===== config.mk =====
export PLATFORM = asap7
export DESIGN_NAME = sliding_tile_turn_sched
export DESIGN_NICKNAME = d
export VERILOG_FILES = /design/src/rtl/sliding_tile_turn_sched.sv
export SDC_FILE = /design/constraint.sdc
export NUM_CORES = 1
export LEC_CHECK = 0
export BUFFER_PORTS_ARGS = -buffer_cell BUFx3_ASAP7_75t_R
export CAP_MARGIN = 20
export CORE_ASPECT_RATIO = 0.75
export CORE_MARGIN = 1.2
export CORE_UTILIZATION = 30
export CORNER = TC
export CTS_BUF_LIST = BUFx8_ASAP7_75t_R
export DETAILED_ROUTE_END_ITERATION = 16
export SLEW_MARGIN = 20
export SYNTH_ARGS = -nofsm -noshare
export SYNTH_HDL_FRONTEND = slang
export SYNTH_SLANG_ARGS = --single-unit

===== constraint.sdc =====
# times in ps, capacitances in fF
create_clock -name clk -period 416 [get_ports clk]
set_clock_uncertainty 10 [all_clocks]
set_input_delay 41.6 -clock clk [delete_from_list [all_inputs] [get_ports clk]]
set_output_delay 41.6 -clock clk [all_outputs]
set_load 5 [all_outputs]

===== src/rtl/sliding_tile_turn_sched.sv =====
// Turn scheduler for the 3x3 sliding tile puzzle: round-robin arbitration of two
// players, legality filtering against a mirrored space location, one move per turn.
module sliding_tile_turn_sched #(
    parameter int          CNT_W      = 8,
    parameter int          MAX_MOVES  = 200,
    parameter logic [3:0]  INIT_SPACE = 4'b1010
) (
    input  logic             clk,
    input  logic             reset,
    input  logic             start,
    input  logic             p0_valid,
    input  logic [1:0]       p0_dir,
    output logic             p0_ready,
    input  logic             p1_valid,
    input  logic [1:0]       p1_dir,
    output logic             p1_ready,
    input  logic             solved,
    output logic             puzzle_reset,
    output logic             move_en,
    output logic [1:0]       move_dir,
    output logic [3:0]       space_loc,
    output logic [CNT_W-1:0] move_count,
    output logic [CNT_W-1:0] reject_count,
    output logic             busy,
    output logic             done,
    output logic             timeout,
    output logic             winner
);

    typedef enum logic [2:0] {
        ST_IDLE  = 3'd0,
        ST_CLEAR = 3'd1,
        ST_RUN   = 3'd2,
        ST_ISSUE = 3'd3,
        ST_CHECK = 3'd4,
        ST_DONE  = 3'd5
    } state_t;

    localparam logic [CNT_W-1:0] CNT_MAX   = {CNT_W{1'b1}};
    localparam logic [CNT_W-1:0] MOVES_LIM = CNT_W'(MAX_MOVES);

    state_t           state_r;
    logic             ptr_r;
    logic             grantee_r;
    logic             puzzle_reset_r;
    logic             move_en_r;
    logic [1:0]       move_dir_r;
    logic [3:0]       space_loc_r;
    logic [CNT_W-1:0] move_count_r;
    logic [CNT_W-1:0] reject_count_r;
    logic             busy_r;
    logic             done_r;
    logic             timeout_r;
    logic             winner_r;

    logic             grant_vld_s;
    logic             grant_idx_s;
    logic [1:0]       grant_dir_s;

    // Space location is {row, col}; a move is legal only if the space stays on the board.
    function automatic logic move_legal(input logic [1:0] dir, input logic [3:0] loc);
        case (dir)
            2'b00:   move_legal = (loc[1:0] != 2'd0);
            2'b01:   move_legal = (loc[1:0] <  2'd2);
            2'b10:   move_legal = (loc[3:2] != 2'd0);
            2'b11:   move_legal = (loc[3:2] <  2'd2);
            default: move_legal = 1'b0;
        endcase
    endfunction

    function automatic logic [3:0] next_loc(input logic [1:0] dir, input logic [3:0] loc);
        case (dir)
            2'b00:   next_loc = {loc[3:2], loc[1:0] - 2'd1};
            2'b01:   next_loc = {loc[3:2], loc[1:0] + 2'd1};
            2'b10:   next_loc = {loc[3:2] - 2'd1, loc[1:0]};
            2'b11:   next_loc = {loc[3:2] + 2'd1, loc[1:0]};
            default: next_loc = loc;
        endcase
    endfunction

    // Round-robin grant; the pointer only breaks ties between simultaneous requests.
    always_comb begin
        grant_vld_s = 1'b0;
        grant_idx_s = 1'b0;
        if (state_r == ST_RUN) begin
            if (p0_valid && p1_valid) begin
                grant_vld_s = 1'b1;
                grant_idx_s = ptr_r;
            end else if (p0_valid) begin
                grant_vld_s = 1'b1;
                grant_idx_s = 1'b0;
            end else if (p1_valid) begin
                grant_vld_s = 1'b1;
                grant_idx_s = 1'b1;
            end else begin
                grant_vld_s = 1'b0;
            end
        end else begin
            grant_vld_s = 1'b0;
        end
        grant_dir_s = grant_idx_s ? p1_dir : p0_dir;
    end

    assign p0_ready = grant_vld_s & ~grant_idx_s;
    assign p1_ready = grant_vld_s &  grant_idx_s;

    // Turn FSM with all outputs registered alongside the state.
    always_ff @(posedge clk) begin
        if (reset) begin
            state_r        <= ST_IDLE;
            ptr_r          <= 1'b0;
            grantee_r      <= 1'b0;
            puzzle_reset_r <= 1'b0;
            move_en_r      <= 1'b0;
            move_dir_r     <= 2'b00;
            space_loc_r    <= INIT_SPACE;
            move_count_r   <= '0;
            reject_count_r <= '0;
            busy_r         <= 1'b0;
            done_r         <= 1'b0;
            timeout_r      <= 1'b0;
            winner_r       <= 1'b0;
        end else begin
            puzzle_reset_r <= 1'b0;
            move_en_r      <= 1'b0;
            case (state_r)
                ST_IDLE, ST_DONE: begin
                    if (start) begin
                        state_r        <= ST_CLEAR;
                        puzzle_reset_r <= 1'b1;
                        busy_r         <= 1'b1;
                        done_r         <= 1'b0;
                    end
                end
                ST_CLEAR: begin
                    move_count_r   <= '0;
                    reject_count_r <= '0;
                    timeout_r      <= 1'b0;
                    winner_r       <= 1'b0;
                    space_loc_r    <= INIT_SPACE;
                    state_r        <= ST_RUN;
                end
                ST_RUN: begin
                    if (grant_vld_s) begin
                        ptr_r <= ~grant_idx_s;
                        if (move_legal(grant_dir_s, space_loc_r)) begin
                            move_dir_r <= grant_dir_s;
                            grantee_r  <= grant_idx_s;
                            move_en_r  <= 1'b1;
                            state_r    <= ST_ISSUE;
                        end else if (reject_count_r != CNT_MAX) begin
                            reject_count_r <= reject_count_r + CNT_W'(1);
                        end
                    end
                end
                ST_ISSUE: begin
                    space_loc_r  <= next_loc(move_dir_r, space_loc_r);
                    move_count_r <= move_count_r + CNT_W'(1);
                    state_r      <= ST_CHECK;
                end
                ST_CHECK: begin
                    // The puzzle has applied the move by now, so solved reflects it.
                    if (solved) begin
                        winner_r <= grantee_r;
                        state_r  <= ST_DONE;
                        busy_r   <= 1'b0;
                        done_r   <= 1'b1;
                    end else if (move_count_r == MOVES_LIM) begin
                        timeout_r <= 1'b1;
                        state_r   <= ST_DONE;
                        busy_r    <= 1'b0;
                        done_r    <= 1'b1;
                    end else begin
                        state_r <= ST_RUN;
                    end
                end
                default: begin
                    state_r <= ST_IDLE;
                    busy_r  <= 1'b0;
                    done_r  <= 1'b0;
                end
            endcase
        end
    end

    assign puzzle_reset = puzzle_reset_r;
    assign move_en      = move_en_r;
    assign move_dir     = move_dir_r;
    assign space_loc    = space_loc_r;
    assign move_count   = move_count_r;
    assign reject_count = reject_count_r;
    assign busy         = busy_r;
    assign done         = done_r;
    assign timeout      = timeout_r;
    assign winner       = winner_r;

endmodule


==> results.json <==
{
  "area_growth_pct": 18.01,
  "r2r_cells": 8,
  "final_cell_mix": "INVx1 (44), BUFx3 (41), DFFHQNx1 (33)",
  "hold_viol": 0,
  "criticalPathCategory": "flop to flop",
  "grt_overflow": 0,
  "clockBufferDepth": 2,
  "die-width_um": 13.87,
  "grt_max_degree": 22,
  "synth_fa_ha_area_frac": 0,
  "synth_compound_area_frac": 0.2603,
  "syn_area_um2": 29.63,
  "ios": 40,
  "synth.area.top_cells": "DFFHQNx1 (32%), INVx1 (6.3%), AOI21x1 (6.3%)",
  "coreArea_um2": 95.37,
  "p_int_uw": 242.4,
  "dieArea_um2": 152.7,
  "pwr-share-comb": 0.464,
  "seqCellArea_um2": 9.623,
  "grt_pass1_wl_mm": 1.024,
  "busiest_layer": "M2",
  "power_density_mw_per_mm2": 11400,
  "timing.rr.end": "reject_count[1]$_SDFFE_PP0P_",
  "cts-buffers-inserted": 5,
  "drv_slew": 0,
  "yosysSeqAreaShare": 0.3248,
  "switching_share": 0.3917,
  "cp_max_fo": 9,
  "detailedRoute.firstIterationViolations": 51,
  "final_common_cell": "INVx1",
  "startpoint": "state_r[2]$_SDFFE_PP0P_",
  "hold_path_startpoint": "start",
  "drtAntennaViolNets": 0,
  "min_path_type": "primary input to flop",
  "cts_tree": "done",
  "cts_hold_buf": 0,
  "htree_levels": 2,
  "synth_comb_area_leader": "simple AND/OR/NAND/NOR gates",
  "path_buf_inv": 1,
  "rr_startpoint": "state_r[2]$_SDFFE_PP0P_",
  "grt_util_m4": 0.02062,
  "crit_chain": "NAND2x2, OR4x2, INVx4, OR3x1, AO22x2, AND3x2, NOR2x1, AO21x2",
  "cts_setup_buffers": 0,
  "yosysTopAreaCell": "DFFHQNx1",
  "gp_congestion": 0.5518,
  "synthesis.instances": 253,
  "rrSetupSlack_ps": 71,
  "via_per_inst": 6.705,
  "irDropWorstVdd_v": 0.002182,
  "nNetsFinal": 300,
  "clk_latency_ps": 47,
  "synth.distinct_cells": 36,
  "synth_xor_area_frac": 0.02707,
  "dp_hpwl_um": 487,
  "crit_slowest_cell": "DFFHQNx1",
  "grt_pass1_vias": 2104,
  "postSynthAreaPerCell_um2": 0.1171,
  "cts_sinks": 33,
  "yosysWarnings": 1,
  "timing.final.crit_period_ps": 345.4,
  "synth_top_area_share": 0.3248,
  "max_freq_mhz": 2895,
  "pwr-share-seq": 0.329,
  "portBuffers": 39,
  "setup_viol": 0,
  "holdPathEnd": "puzzle_reset$_SDFF_PP0_",
  "finalPower_uw": 398.5,
  "tns_ps": 0,
  "multiInputGateArea_um2": 16.83,
  "cts-root-buf": "BUFx8",
  "tightestPinTransition_ps": 93.90,
  "initial_core_util": 0.3107,
  "drc_errors": 0,
  "grt_util_m2": 0.1332,
  "rsz0062_at_grt": "no",
  "arrival_ps": 379,
  "wl_per_cell_um": 1.830,
  "grt_use_m3": 0.08734,
  "power.static_leakage_uw": 0.03413,
  "globalRouteTotalUtil": 0.05205,
  "synth_fp_nets": 263,
  "startpoint_type": "flop",
  "fill_cells": 466,
  "ys_ff_latch": 33,
  "crit_path_end_kind": "flop",
  "vias": 2360,
  "cap_violations": 0,
  "num_rows": 31,
  "design_area_um2": 34.96,
  "dp.cells": 345,
  "yosys.area_share.simple": 0.2805,
  "post_cts_resized": 0,
  "dr.pass1.iters": 4,
  "placed_area_um2": 33.87,
  "whs_path_depth": 2,
  "final_cell_count_no_fill": 352,
  "die_y_um": 11.01,
  "cp_top_family": "simple AND/OR/NAND/NOR gates",
  "max_stage_delay_ps": 88,
  "maxSlewHeadroom": 0.7066,
  "power.net_switching_uw": 156.1,
  "antenna_cells": 0,
  "drive_gt1_frac": 0.3448,
  "finalCritPeriodShare": 0.8304,
  "wirelength_um": 644,
  "cp.required_ps": 449,
  "clk_pin_slew_ps": 14,
  "p_clk_frac": 0.207,
  "status": "completed"
}
## registers in the layout (all words and copies together), names as in the netlist
signal	flops
move_dir	2
reject_count	8
move_en	1
busy	1
ptr_r	1
move_count	8
grantee_r	1
puzzle_reset	1
timeout	1
winner	1
space_loc	4
done	1
state_r	3
## metal layers
layer,wire (um),vias up
M7,0,-
M6,0,0
M5,17,0
M4,56,23
M3,273,152
M2,297,1250
M1,-,935
## metrics by stage
step,utilization,hold slack [ps],setup WS [ps]
floorplan,-,39.61,86.17
global placement,0.3551,46.06,72.33
detailed placement,0.3551,45.78,68.18
CTS,0.3666,9.562,72.55
global route,0.3666,8.505,60.74
finish,0.3666,10.13,70.55
## Yosys cell counts (all sizes together)
library cell,n
NAND2,15
AND3,14
OA21,11
XOR2,3
DFFHQN,33
NOR2,12
OR2,10
OR5,1
OR3,15
AND2,7
AO32,3
AND5,1
INV,45
NOR3,1
OR4,8
AND4,6
AO21,17
AO22,2
OA22,1
AO221,5
AOI21,16
BUF,11
XNOR2,2
OAI21,6
OA211,7
OAI22,1
## final cells by class
class                   instances  share of cell area
clock buffers                   6             0.03003
clock inverters                 1            0.001251
inverters                      45             0.05797
multi-input cells             164              0.4812
flip-flops and latches         33              0.2752
well taps                      62             0.05171
repair buffers                 41              0.1026
## worst register-to-register path, stage by stage, from the launching register on
cell      delay (ps)
DFFHQNx1          88
NAND2x2           23
OR4x2             58
INVx4             15
OR3x1             20
AO22x2            26
AND3x2            45
NOR2x1            27
AO21x2            30
## cells by family after synthesis
group                  count (synthesis)
XOR/XNOR                               5
flip-flops                            33
buffers and inverters                 56
AO/OA/AOI/OAI                         69
AND/OR/NAND/NOR                       90
## how the worst max path moves through the flow
stage / endpoint / slack [ps] / cells past startpoint
after floorplan: reject_count[2]$_SDFFE_PP0P_ / 86 / 10
after global placement: reject_count[2]$_SDFFE_PP0P_ / 72 / 8
after detailed placement: reject_count[2]$_SDFFE_PP0P_ / 68 / 8
after CTS: reject_count[6]$_SDFFE_PP0P_ / 73 / 7
after global routing: reject_count[1]$_SDFFE_PP0P_ / 61 / 8
final: reject_count[1]$_SDFFE_PP0P_ / 71 / 8
## power groups by stage
stage          Clock, uW  Sequential [uW]  Combinational (uW)
6_report            82.5              131                 185
5_1_grt             86.7              132                 193
4_1_cts             83.7              131                 185
3_5_place_dp           0              134                 184
3_3_place_gp           0              134                 184
2_1_floorplan          0              127                 174
Power figures use the tool's default switching activity.
